## src/rtl/subtractor_serial_pkg.sv

```systemverilog
// Shared definitions for the digit-serial arithmetic blocks: FSM encoding and
// the digit-counter width helper.
package subtractor_serial_pkg;

    typedef enum logic [1:0] {
        S_IDLE = 2'd0,
        S_BUSY = 2'd1,
        S_DONE = 2'd2
    } state_e;

    // One extra bit so the counter can hold the full digit count without wrapping.
    function automatic int cnt_width(input int wl, input int digit);
        return $clog2(wl / digit) + 1;
    endfunction

endpackage

```

## src/rtl/subtractor_serial_if.sv

```systemverilog
// Start/ready/valid operand and result bundle for the serial subtractor.
interface subtractor_serial_if #(
    parameter int WL = 4
);
    logic          iEN;
    logic [WL-1:0] idata1;
    logic [WL-1:0] idata2;
    logic          oready;
    logic          ovalid;
    logic [WL:0]   odata;
    logic          oborrow;

    modport master (
        output iEN, idata1, idata2,
        input  oready, ovalid, odata, oborrow
    );

    modport slave (
        input  iEN, idata1, idata2,
        output oready, ovalid, odata, oborrow
    );
endinterface

```

## src/rtl/subtractor_serial_sub_digit.sv

```systemverilog
// Combinational DIGIT-wide subtract with borrow: {bout, diff} = a - b - bin.
module sub_digit #(
    parameter int DIGIT = 1
) (
    input  logic [DIGIT-1:0] a,
    input  logic [DIGIT-1:0] b,
    input  logic             bin,
    output logic [DIGIT-1:0] diff,
    output logic             bout
);
    logic [DIGIT:0] full;

    // The extra top bit goes negative exactly when a borrow leaves this digit.
    assign full = {1'b0, a} - {1'b0, b} - {{DIGIT{1'b0}}, bin};
    assign diff = full[DIGIT-1:0];
    assign bout = full[DIGIT];
endmodule

```

## src/rtl/subtractor_serial.sv

```systemverilog
// Digit-serial unsigned subtractor: odata = {0,idata1} - {0,idata2} over
// WL/DIGIT busy cycles, LSB digit first, with a registered one-cycle ovalid.
module subtractor_serial
    import subtractor_serial_pkg::*;
#(
    parameter int WL    = 4,
    parameter int DIGIT = 1
) (
    input  logic                iCLK,
    input  logic                iRST,
    subtractor_serial_if.slave  bus
);
    localparam int NDIG = WL / DIGIT;
    localparam int CW   = cnt_width(WL, DIGIT);

    if (DIGIT < 1 || (WL % DIGIT) != 0) begin : g_bad_digit
        $error("subtractor_serial: DIGIT (%0d) must divide WL (%0d)", DIGIT, WL);
    end
    if ($bits(bus.idata1) != WL) begin : g_bad_bus
        $error("subtractor_serial: interface width does not match WL (%0d)", WL);
    end

    state_e          state_q,   state_d;
    logic [CW-1:0]   cnt_q,     cnt_d;
    logic [WL-1:0]   a_q,       a_d;
    logic [WL-1:0]   b_q,       b_d;
    logic [WL-1:0]   res_q,     res_d;
    logic            borrow_q,  borrow_d;
    logic [WL:0]     odata_q,   odata_d;
    logic            oborrow_q, oborrow_d;
    logic            ovalid_q,  ovalid_d;

    logic [DIGIT-1:0] dig_diff;
    logic             dig_bout;

    sub_digit #(.DIGIT(DIGIT)) u_sub_digit (
        .a    (a_q[DIGIT-1:0]),
        .b    (b_q[DIGIT-1:0]),
        .bin  (borrow_q),
        .diff (dig_diff),
        .bout (dig_bout)
    );

    always_comb begin
        // NOTE: every signal gets its hold value first so no path through the case infers a latch.
        state_d   = state_q;
        cnt_d     = cnt_q;
        a_d       = a_q;
        b_d       = b_q;
        res_d     = res_q;
        borrow_d  = borrow_q;
        odata_d   = odata_q;
        oborrow_d = oborrow_q;
        ovalid_d  = 1'b0;

        case (state_q)
            S_IDLE: begin
                if (bus.iEN) begin
                    a_d      = bus.idata1;
                    b_d      = bus.idata2;
                    res_d    = '0;
                    borrow_d = 1'b0;
                    cnt_d    = '0;
                    state_d  = S_BUSY;
                end
            end

            S_BUSY: begin
                a_d      = a_q >> DIGIT;
                b_d      = b_q >> DIGIT;
                // Result digits enter at the top so the first digit ends up at bit 0.
                res_d    = (res_q >> DIGIT) | (WL'(dig_diff) << (WL - DIGIT));
                borrow_d = dig_bout;
                cnt_d    = cnt_q + CW'(1);
                if (cnt_d == CW'(NDIG)) begin
                    state_d = S_DONE;
                end
            end

            S_DONE: begin
                odata_d   = {borrow_q, res_q};
                oborrow_d = borrow_q;
                ovalid_d  = 1'b1;
                state_d   = S_IDLE;
            end

            default: state_d = S_IDLE;
        endcase
    end

    // NOTE: non-blocking assignments keep every flop sampling pre-edge values regardless of statement order.
    always_ff @(posedge iCLK or posedge iRST) begin
        if (iRST) begin
            state_q   <= S_IDLE;
            cnt_q     <= '0;
            a_q       <= '0;
            b_q       <= '0;
            res_q     <= '0;
            borrow_q  <= 1'b0;
            odata_q   <= '0;
            oborrow_q <= 1'b0;
            ovalid_q  <= 1'b0;
        end else begin
            state_q   <= state_d;
            cnt_q     <= cnt_d;
            a_q       <= a_d;
            b_q       <= b_d;
            res_q     <= res_d;
            borrow_q  <= borrow_d;
            odata_q   <= odata_d;
            oborrow_q <= oborrow_d;
            ovalid_q  <= ovalid_d;
        end
    end

    assign bus.oready  = (state_q == S_IDLE);
    assign bus.ovalid  = ovalid_q;
    assign bus.odata   = odata_q;
    assign bus.oborrow = oborrow_q;

    // The result pulse lands on the cycle the block is back in IDLE.
    a_valid_when_ready: assert property (@(posedge iCLK) disable iff (iRST)
        bus.ovalid |-> bus.oready);
    a_borrow_is_sign: assert property (@(posedge iCLK) disable iff (iRST)
        bus.oborrow == bus.odata[WL]);
endmodule

```

## src/flat_wrapper.sv

```systemverilog
// flat-port wrapper written by rule: the top's interface ports become plain ports
module subtractor_serial_flat import subtractor_serial_pkg::*;
#(
    parameter int WL    = 4,
    parameter int DIGIT = 1
)
  (iCLK, iRST, bus_iEN, bus_idata1, bus_idata2, bus_oready, bus_ovalid, bus_odata, bus_oborrow);
  subtractor_serial_if #(.WL(WL)) bus_i ();
  input  logic iCLK;
  input  logic iRST;
  input wire logic [$bits(bus_i.iEN)-1:0] bus_iEN;
  input wire logic [$bits(bus_i.idata1)-1:0] bus_idata1;
  input wire logic [$bits(bus_i.idata2)-1:0] bus_idata2;
  output wire logic [$bits(bus_i.oready)-1:0] bus_oready;
  output wire logic [$bits(bus_i.ovalid)-1:0] bus_ovalid;
  output wire logic [$bits(bus_i.odata)-1:0] bus_odata;
  output wire logic [$bits(bus_i.oborrow)-1:0] bus_oborrow;
  assign bus_i.iEN = bus_iEN;
  assign bus_i.idata1 = bus_idata1;
  assign bus_i.idata2 = bus_idata2;
  assign bus_oready = bus_i.oready;
  assign bus_ovalid = bus_i.ovalid;
  assign bus_odata = bus_i.odata;
  assign bus_oborrow = bus_i.oborrow;
  subtractor_serial #(.WL(WL), .DIGIT(DIGIT)) u_core (.iCLK(iCLK), .iRST(iRST), .bus(bus_i));
endmodule
```

## config.mk

```make
export PLATFORM = ihp-sg13g2
export DESIGN_NAME = subtractor_serial_flat
export DESIGN_NICKNAME = d
export VERILOG_FILES = /design/src/rtl/subtractor_serial_pkg.sv /design/src/rtl/subtractor_serial_if.sv /design/src/rtl/subtractor_serial_sub_digit.sv /design/src/rtl/subtractor_serial.sv /design/src/flat_wrapper.sv
export SDC_FILE = /design/constraint.sdc
export NUM_CORES = 1
export LEC_CHECK = 0
export BUFFER_PORTS_ARGS = -buffer_cell sg13g2_buf_2
export CAP_MARGIN = 0
export CORE_MARGIN = 22
export CORE_UTILIZATION = 49
export DETAILED_ROUTE_END_ITERATION = 16
export GPL_TIMING_DRIVEN = 0
export PLACE_DENSITY = 0.75
export SYNTH_ARGS = -nofsm -noshare
export SYNTH_HDL_FRONTEND = slang
export SYNTH_SLANG_ARGS = --single-unit
```

## constraint.sdc

```tcl
create_clock -name iCLK -period 0.8 [get_ports iCLK]
set_input_delay 0.04 -clock iCLK [delete_from_list [all_inputs] [get_ports iCLK]]
set_output_delay 0.04 -clock iCLK [all_outputs]
set_load 0.01 [all_outputs]
```

# After elaboration in Yosys (flattened, before gate mapping)
# Cells that the tools add are included.
# Widths: inputs -> output; s select.
# totals
reg_bits,25
out_inout_bits,8
elab_cells,36
# op_classes
addsub,3
eq_ne,5
n_mux,14
n_bitwise,1
reduce_logical,4
# ops
cell,count
$pmux 4 s2,3
$mux 4,3
$pmux 3 s2,1
$mux 2,2
$or 3x4->4,1
$pmux 2 s2,1
$reduce_and 2->1,2
$add 3x1->3 const B,1
$eq 3x3->1 const B,1
$mux 3,1
$eq 2x1->1 const B,1
$eq 2x2->1 const B,1
$logic_not 2->1,1
$mux 1,2
$ne 2x1->1 const B,1
$ne 2x2->1 const B,1
$pmux 1 s2,1
$reduce_bool 2->1,1
$sub 1x1->2,1
$sub 2x1->2,1

# Depth between registers and ports, before layout
# Gate-level depths: netlist of run 1.
# depth
depth_word,4
depth_mapped,5
mapped_depth_nobuf,3

# Hierarchy
# From an unflattened synthesis of run 1, not the netlist that was laid out.
# hier_totals
hier_cells,102
area_unflattened_um2,2006.5
# by_module_without_submodules
mod,instances,cells_per_inst,area_per_inst_um2
subtractor_serial,1,97,1946.6
sub_digit,1,5,59.9

# Least setup slack after synthesis of run 1
# Ideal clock, no wire load.
# synth_path
kind,flip-flop to flip-flop
from,register u_core.state_q[0]
to,register u_core.res_q[0]
setup_ns,0.117
arrival_time_ns,0.620
setup_slack_ns,0.063
stages_incl_launch_ff,5
n_path_buf,1
synth_period_minus_slack_ns,0.737
cell_sequence,dfrbpq_1 > nor2b_2 > buf_2 > and2_1 > a21o_1
# synth_via
elab_chain_len,3
# synth_rtl
item,line,rtl
from (decl),subtractor_serial.sv:23,"state_e state_q, state_d;"
from (signal assigned),subtractor_serial.sv:104,state_q <= state_d;
$eq 2x1->1 or $logic_not 2->1 (tied branches),subtractor_serial.sv:56,case (state_q)
$reduce_bool 2->1 (no source line) or $ne 2x2->1 (tied branches),n/a,
$reduce_and 2->1 (no source line),n/a,
to (signal assigned),subtractor_serial.sv:108,res_q <= res_d;
to (decl),subtractor_serial.sv:27,"logic [WL-1:0] res_q, res_d;"
# Several ways; a longest one is shown, not always the timed one.
# A chain may end at the register's enable or synchronous reset.

# Final worst setup path of run 1
# layout_path
from,register u_core.state_q[1]
to,register u_core.res_q[1]
# The elaborated chain is that of the path after synthesis.

==> summary.md, run 1 <==
| Metric | Value |
|---|---|
| Critical Path Source Type | register |
| DIE WIDTH | around 110 um |
| Final Hold Viols | 0 |
| Pre-Repair DR Iteration Count | 4 |
| Vias | between 800 and 900 |
| GR Layer Usage Metal4 | 0 |
| Routing usage on Metal2 | 0.117 |
| Post-synth top cells | dfrbpq_1 (24), o21ai_1 (17), a22oi_1 (13) |
| Pins over their fanout limit | 0 |
| CP Capture Type | register |
| Synth area leader | dfrbpq_1 |
| Most used cell, CP | buf_8 |
| Crit path kind | register to register |
| Tcrit/Tclk final | 1.00 |
| HP Class | input port to register |
| Outcome | completed |
| Reg2reg setup slack | approximately 0.26 ps |
| Pwr Density | roughly 1700 nW/um2 |
| Synth Area per Inst | approximately 20 um2 |
| Maximum vdd drop | a little under 0.009 V |
| Max clock buf depth | 2 |
| Core area | 3830 um2 |
| Syn-to-layout area delta | 23.0% |
| DP Wirelength | approximately 2600 um |
| CTS Buf Count | 5 |
| Distinct cells, synth | 22 |
| Tap Cells | 0 |
| Initial detailed-routing violation count | just under 80 |
| Register bit total from synthesis | 24 |
| Input/output buffers | 18 |
| Post-route antenna net violation count | 0 |
| Crit path DAT | around 890 ps |
| DRT Wirelength | 3480 um |
| Synth top area cells | dfrbpq_1 (59%), o21ai_1 (7.7%), a22oi_1 (7.1%), mux2_1 (6.4%), buf_16 (2.3%) |
| Gr busiest metal | Metal2 |
| Vias in the first global route | around 880 |
| Post-synth top area share | 0.589 |
| Most frequent cell after synthesis | dfrbpq_1 |
| Syn nets | around 110 |
| GRT Total Usage | 0.0476 |
| Clock Sink Count | 24 |
| Slew Limit Fails | 0 |
| Largest net degree at the start of global routing | 9 |
| Synth warn | 1 |
| Max Cap Viol | 0 |
| Clk slew on worst S/H paths | around 70 ps |
| Total power draw | about 4.2 mW |
| RSZ-0062 raised after global routing | true |
| Max-Slew Margin vs Limit | 0.902 |
| Max FO, Critical Path | 8 |
| N_diodes | 0 |
| Share of cells above drive strength 1 | 0.259 |
| FMAX | between 1000 and 1500 MHz |
| Setup Skew | approximately 4.2 ps |
| Worst path max stage delay | about 200 ps |
| GRT overflow | 0 |
| Ports | 19 |
| Fin area | around 2500 um2 |
| Die Y | between 100 and 150 um |
| Ys flop type | dfrbpq_1 |
| Synth Instances | 100 |
| Vias per cell | slightly above 6 |
| Routing usage on Metal3 | 0.0780 |
| Post-synthesis sequential area ratio | 0.589 |
| Layout net count | 152 |
| WL per Instance | roughly 25 um |
| Initial Utilization | 0.521 |
| Static leakage | between 100 and 150 nW |
| Worst skew pair latency | roughly 200 ps |
| Worst-Margin Slew | ~240 ps |
| Worst EP required | between 800 and 900 ps |
| Row cnt | 16 |
| Post-place instance area | ~2200 um2 |
| Post-Syn Area | 2000 um2 |
| CTS tree | built |
| Initial antenna violation count | 0 |
| CTS root buf | buf_2 |
| H-tree depth | 2 |
| DRC violation count after routing | 0 |
| Die area | 11600 um2 |
| Tmin final | roughly 800 ps |
| Cell Chain, Critical Path | buf_8 -> buf_16 -> nor2b_2 -> buf_8 -> and2_1 -> a21o_1 |
| Slowest cell on crit path | dfrbpq_1 |
| Final setup vio count | 0 |
| First-pass GRT wire length | around 5700 um |
| Gp weighted congestion | around 0.53 |
==> flip-flops by register name (all words and copies together), names as in the netlist <==
register / count
u_core.bus.odata: 5
u_core.a_q: 4
u_core.b_q: 4
u_core.res_q: 4
u_core.cnt_q: 3
u_core.state_q: 2
u_core.borrow_q: 1
u_core.bus.ovalid: 1
==> worst max-delay path, delay by kind of cell, from the launching register on <==
family / cells / cell delay (ps)
buf+inv: 3 / 260
flops: 1 / 200
compound gates: 1 / 70
simple gates: 2 / 170
==> cell usage in the layout, fill, tap and decap left out <==
cell type | synthesis | layout
a22oi_1 | 13 | 13
a21oi_1 | 2 | 2
nand2_2 | 1 | 1
buf_2 | 2 | 24
inv_1 | 6 | 6
dfrbpq_1 | 24 | 23
dlygate4sd3_1 | 0 | 2
or2_1 | 1 | 1
buf_16 | 1 | 3
nand3_1 | 2 | 2
nor2b_2 | 2 | 2
nand2_1 | 4 | 4
xor2_1 | 1 | 1
dfrbpq_2 | 0 | 1
nor2b_1 | 2 | 2
a21o_1 | 3 | 3
mux2_1 | 7 | 7
nand2b_1 | 1 | 1
xnor2_1 | 1 | 1
nor2_1 | 4 | 2
buf_8 | 1 | 3
o21ai_1 | 17 | 17
nor2_2 | 0 | 2
and2_1 | 4 | 4
buf_1 | 1 | 12
==> per-layer routing <==
layer   part of all wire  vias to the layer above  routed length [um]
Metal2              0.52                      376                1800
Metal5                 0                        -                   0
Metal4             0.020                        0                  69
Metal3              0.46                       21                1610
Metal1                 -                      452                   -
==> final timing paths <==
path                                               startpoint                            end  depth (start not counted)
worst max-delay path            u_core.state_q[1]$_DFFE_PP0P_    u_core.res_q[1]$_DFFE_PP0P_                          6
worst min-delay path                                  bus_iEN      u_core.a_q[3]$_DFFE_PP0P_                          3
worst max register to register  u_core.state_q[1]$_DFFE_PP0P_    u_core.res_q[1]$_DFFE_PP0P_                          6
worst min register to register      u_core.b_q[3]$_DFFE_PP0P_      u_core.b_q[3]$_DFFE_PP0P_                          2
max in group asynchronous                                iRST    u_core.bus.ovalid$_DFF_PP0_                          4
min in group asynchronous                                iRST  u_core.state_q[1]$_DFFE_PP0P_                          3
==> final cells by class <==
class | instances | area, um2
repair buffers | 35 | 399
fillers | 188 | 1380
clock buffers | 5 | 45.4
plain buffers | 4 | 99.8
multi-input cells | 65 | 700
flip-flops and latches | 24 | 1180
inverters | 6 | 32.7
==> through the flow <==
step / setup TNS [ps] / util / setup WS (ps) / cells / hold slack, ps
2_1_floorplan: 0 / - / 62.9 / 100 / 137
3_3_place_gp: -1800 / 0.563 / -71.6 / 118 / 208
3_5_place_dp: -3780 / 0.579 / -256 / 126 / 214
4_1_cts: 0 / 0.641 / 0.626 / 138 / 2.53
5_1_grt: -364 / 0.641 / -59.0 / 139 / 30.5
6_report: 0 / 0.641 / 0.265 / 139 / 45.0
==> cells by family after synthesis <==
logic type	count (synthesis)	synth area share
AOI/OAI and AO/OA	35	0.176
xor gates and xnor gates	2	0.0145
buffers and inverters	11	0.0637
DFF	24	0.589
muxes	7	0.0637
and+or+nand+nor	21	0.0928
==> report_power, final <==
group | switching, mW | internal, mW | total, mW
logic | 0.580 | 0.808 | 1.39
registers | 0.214 | 2.25 | 2.46
clock network | 0.232 | 0.125 | 0.358
total | 1.03 | 3.18 | 4.21
==> timing repair <==
item / 4_1_cts / 5_1_grt
endpoints found under the hold margin: 1 / 1
setup buffers: 7 / 1
resized for setup: 18 / 1
hold buffers: 1 / 1
pin swaps: 5 / 5
setup endpoints to repair: 24 / 15
(Power assumes the default switching activity.)
==> inputs of run 2 (changes only) <==
--- a/config.mk
+++ b/config.mk
@@ -7,11 +7,14 @@
 export LEC_CHECK = 0
 export BUFFER_PORTS_ARGS = -buffer_cell sg13g2_buf_2
 export CAP_MARGIN = 0
+export CELL_PAD_IN_SITES_DETAIL_PLACEMENT = 1
+export CELL_PAD_IN_SITES_GLOBAL_PLACEMENT = 2
+export CORE_ASPECT_RATIO = 0.75
 export CORE_MARGIN = 22
-export CORE_UTILIZATION = 49
+export CORE_UTILIZATION = 34
 export DETAILED_ROUTE_END_ITERATION = 16
 export GPL_TIMING_DRIVEN = 0
-export PLACE_DENSITY = 0.75
+export PLACE_DENSITY_LB_ADDON = 0.1
 export SYNTH_ARGS = -nofsm -noshare
 export SYNTH_HDL_FRONTEND = slang
 export SYNTH_SLANG_ARGS = --single-unit
==> run 2 against run 1 <==
Global-route usage is 0.75 points lower; first-iteration DRC count fell by 55%; clock skew hardly changed; total power grew 3.1%; the run now ends with negative setup slack unresolved; setup slack lost 15 ps; highest routed layer unchanged; sequential share of layout area grew 0.14 points; maximum frequency decreased by 1.8%; sequential power barely moved; final cell count up 0.72%.
==> summary.md, run 2 (synthesis gave the netlist of run 1 again) <==
| Metric | Value |
|---|---|
| Outcome | finished, violations left (was completed) |
| Failing checks | negative setup slack |
| DRT Wirelength | 3940 um (was 3480 um) |
| Slew Limit Fails | 0 (unchanged) |
| Die Y | 110 um (was 108 um) |
| Setup Skew | 3.95 ps (was 4.18 ps) |
| Commonest cells after routing, fill and taps aside | dfrbpq_1 (23), buf_2 (19), o21ai_1 (17) (was buf_2 (24), dfrbpq_1 (23), o21ai_1 (17)) |
| DIE WIDTH | 132 um (was 108 um) |
| RSZ-0062 raised after global routing | true (unchanged) |
| Tcrit/Tclk final | 1.02 (was 1.00) |
| Setup WS post-layout | -14.8 ps (was 0.265 ps) |
| WHS Endpoint | u_core.a_q[3]$_DFFE_PP0P_ (unchanged) |
| Ports | 19 (unchanged) |
| Hold Path Depth | 3 (unchanged) |
| Commonest non-fill, non-tap cell in the layout | dfrbpq_1 (was buf_2) |
| Reg2reg start | u_core.state_q[0]$_DFFE_PP0P_ (was u_core.state_q[1]$_DFFE_PP0P_) |
| Clk slew on worst S/H paths | 50 ps (was 70 ps) |
| Sw Share | 0.245 (was 0.244) |
| Reg2reg end | u_core.res_q[1]$_DFFE_PP0P_ (unchanged) |
| Final core occ | 0.431 (was 0.641) |
| WP buf/inv | 2 (was 3) |
| Initial detailed-routing violation count | 35 (was 78) |
| CTS Buf Count | 5 (unchanged) |
| Worst path max stage delay | 220 ps (was 200 ps) |
| Filler instances | 390 (was 188) |
| WL per Instance | 28.2 um (was 25.1 um) |
| Register-to-Register Path Depth | 5 (was 6) |
| Row cnt | 17 (was 16) |
| Critical Path Source Type | register (unchanged) |
| Crit path kind | register to register (unchanged) |
| Logic pwr share | 0.318 (was 0.330) |
| FMAX | 1230 MHz (was 1250 MHz) |
| Hold_sp | bus_idata1[3] (was bus_iEN) |
| Clk network pwr share | 0.110 (was 0.085) |
| P_sw | 1.06 mW (was 1.03 mW) |
| Largest net degree at the start of global routing | 9 (unchanged) |
| P_int | 3.28 mW (was 3.18 mW) |
| N_diodes | 0 (unchanged) |
| CTS root buf | buf_4 (was buf_2) |
| Worst slack, placed | -267 ps (was -256 ps) |
| H-tree depth | 2 (unchanged) |
| DRC violation count after routing | 0 (unchanged) |
| Hold Slack | 14.4 ps (was 45.0 ps) |
| Static leakage | 205 nW (was 104 nW) |
| Top cell family by delay on the critical path | flip-flops (was buffers and inverters) |
| Post-route antenna net violation count | 0 (unchanged) |
| CTS tree | built (unchanged) |
| Max FFs per register | 5 (unchanged) |
| Sequential share of power | 0.572 (was 0.585) |
| Syn-to-layout area delta | 22.6% (was 23.0%) |
| Max-Slew Margin vs Limit | 0.866 (was 0.902) |
| Cell Chain, Critical Path | buf_1 -> nor2b_2 -> buf_8 -> and2_1 -> a21o_1 (was buf_8 -> buf_16 -> nor2b_2 -> buf_8 -> and2_1 -> a21o_1) |
| Core area | 5680 um2 (was 3830 um2) |
| Max Cap Viol | 0 (unchanged) |
| DP Wirelength | 2830 um (was 2630 um) |
| First-pass GRT wire length | 6260 um (was 5680 um) |
| Max FO, Critical Path | 8 (unchanged) |
| Worst EP required | 880 ps (was 890 ps) |
| Slowest cell on crit path | dfrbpq_2 (was dfrbpq_1) |
| Die area | 14600 um2 (was 11600 um2) |
| Vias per cell | 6.11 (about the same) |
| Share of cells above drive strength 1 | 0.257 (was 0.259) |
| Tmin final | 815 ps (was 800 ps) |
| CP Capture Type | register (unchanged) |
| Total power draw | 4.34 mW (was 4.21 mW) |
| Gp weighted congestion | 0.503 (was 0.527) |
| Layout net count | 153 (was 152) |
| GRT overflow | 0 (unchanged) |
| Worst-Margin Slew | 336 ps (was 244 ps) |
| Vias in the first global route | 974 (was 884) |
| Initial Utilization | 0.352 (was 0.521) |
| Reg2reg setup slack | -10 ps (was 0.3 ps) |
| GRT Total Usage | 0.0401 (was 0.0476) |
| Maximum vdd drop | 0.0205 V (was 0.00873 V) |
| Pwr Density | 1770 nW/um2 (was 1710 nW/um2) |
| Vias | 855 (was 849) |
| Tap Cells | 0 (unchanged) |
| Input/output buffers | 18 (unchanged) |
| HP Class | input port to register (unchanged) |
| Pins over their fanout limit | 0 (unchanged) |
| Total negative slack | -24.8 ps (was 0 ps) |
| Max clock buf depth | 2 (unchanged) |
| Pre-Repair DR Iteration Count | 3 (was 4) |
| Initial antenna violation count | 0 (unchanged) |
| Clock Sink Count | 24 (unchanged) |
| Final Hold Viols | 0 (unchanged) |
| Crit path DAT | 890 ps (about the same) |
| Final setup vio count | 3 (was 0) |
| Worst skew pair latency | 190 ps (was 200 ps) |
[run 2: cell types whose count changed in the layout (fill, tap and decap cells not counted), sizes merged]
cell         before  now
buf              42   45
dlygate4sd3       2    0
[run 2: metrics by stage]
step           area [um2]  instances
2_1_floorplan        2000        100
3_3_place_gp         2160        118
3_5_place_dp         2220        127
4_1_cts              2480        139
5_1_grt              2450        140
6_report             2450        140
[run 2: power by group through the flow]
stage	Combinational (mW)	Sequential [mW]	Clock [mW]
after floorplan	0.787	2.46	0
after global placement	1.11	2.49	0
after global routing	1.52	2.52	0.545
final	1.38	2.48	0.477
after CTS	1.46	2.48	0.500
after detailed placement	1.15	2.50	0
[run 2: routing by layer]
metal / track usage / routed length [um] / vias to the layer above / share of wire
Metal5: 0 / 0 / - / 0
Metal4: 0 / 18 / 0 / 0.0046
Metal3: 0.0640 / 1800 / 6 / 0.46
Metal2: 0.101 / 2120 / 396 / 0.54
Metal1: - / - / 453 / -
[run 2: area by class of cell]
cell class	instances	area, um2	area share
inverter	6	34.5	0.0141
buffer	4	99.8	0.0408
sequential	24	1180	0.481
multi-input combinational	65	697	0.285
timing repair buffer	36	367	0.150
clock buffer	5	72.6	0.0297
[run 2: worst max path at each step]
stage                                        from                     endpoint  depth (start not counted)
global route        u_core.state_q[0]$_DFFE_PP0P_  u_core.res_q[1]$_DFFE_PP0P_                          5
detailed placement  u_core.state_q[1]$_DFFE_PP0P_  u_core.res_q[1]$_DFFE_PP0P_                          7
finish              u_core.state_q[0]$_DFFE_PP0P_  u_core.res_q[1]$_DFFE_PP0P_                          5
global placement                             iRST    u_core.a_q[0]$_DFFE_PP0P_                          2
floorplan           u_core.state_q[0]$_DFFE_PP0P_  u_core.res_q[0]$_DFFE_PP0P_                          4
CTS                 u_core.state_q[0]$_DFFE_PP0P_  u_core.res_q[0]$_DFFE_PP0P_                          5
[run 2: timing repair]
action / in CTS / in global routing
setup endpoints to repair: 23 / 19
hold buffers: 0 / 0
resized for setup: 18 / 0
setup buffers: 8 / 2
pin swaps: 2 / 5
[run 2: tightest hold or removal path: cells and delay by family]
family | cells | cell delay, ps
and+or+nand+nor | 2 | 80
buffers and inverters | 1 | 60
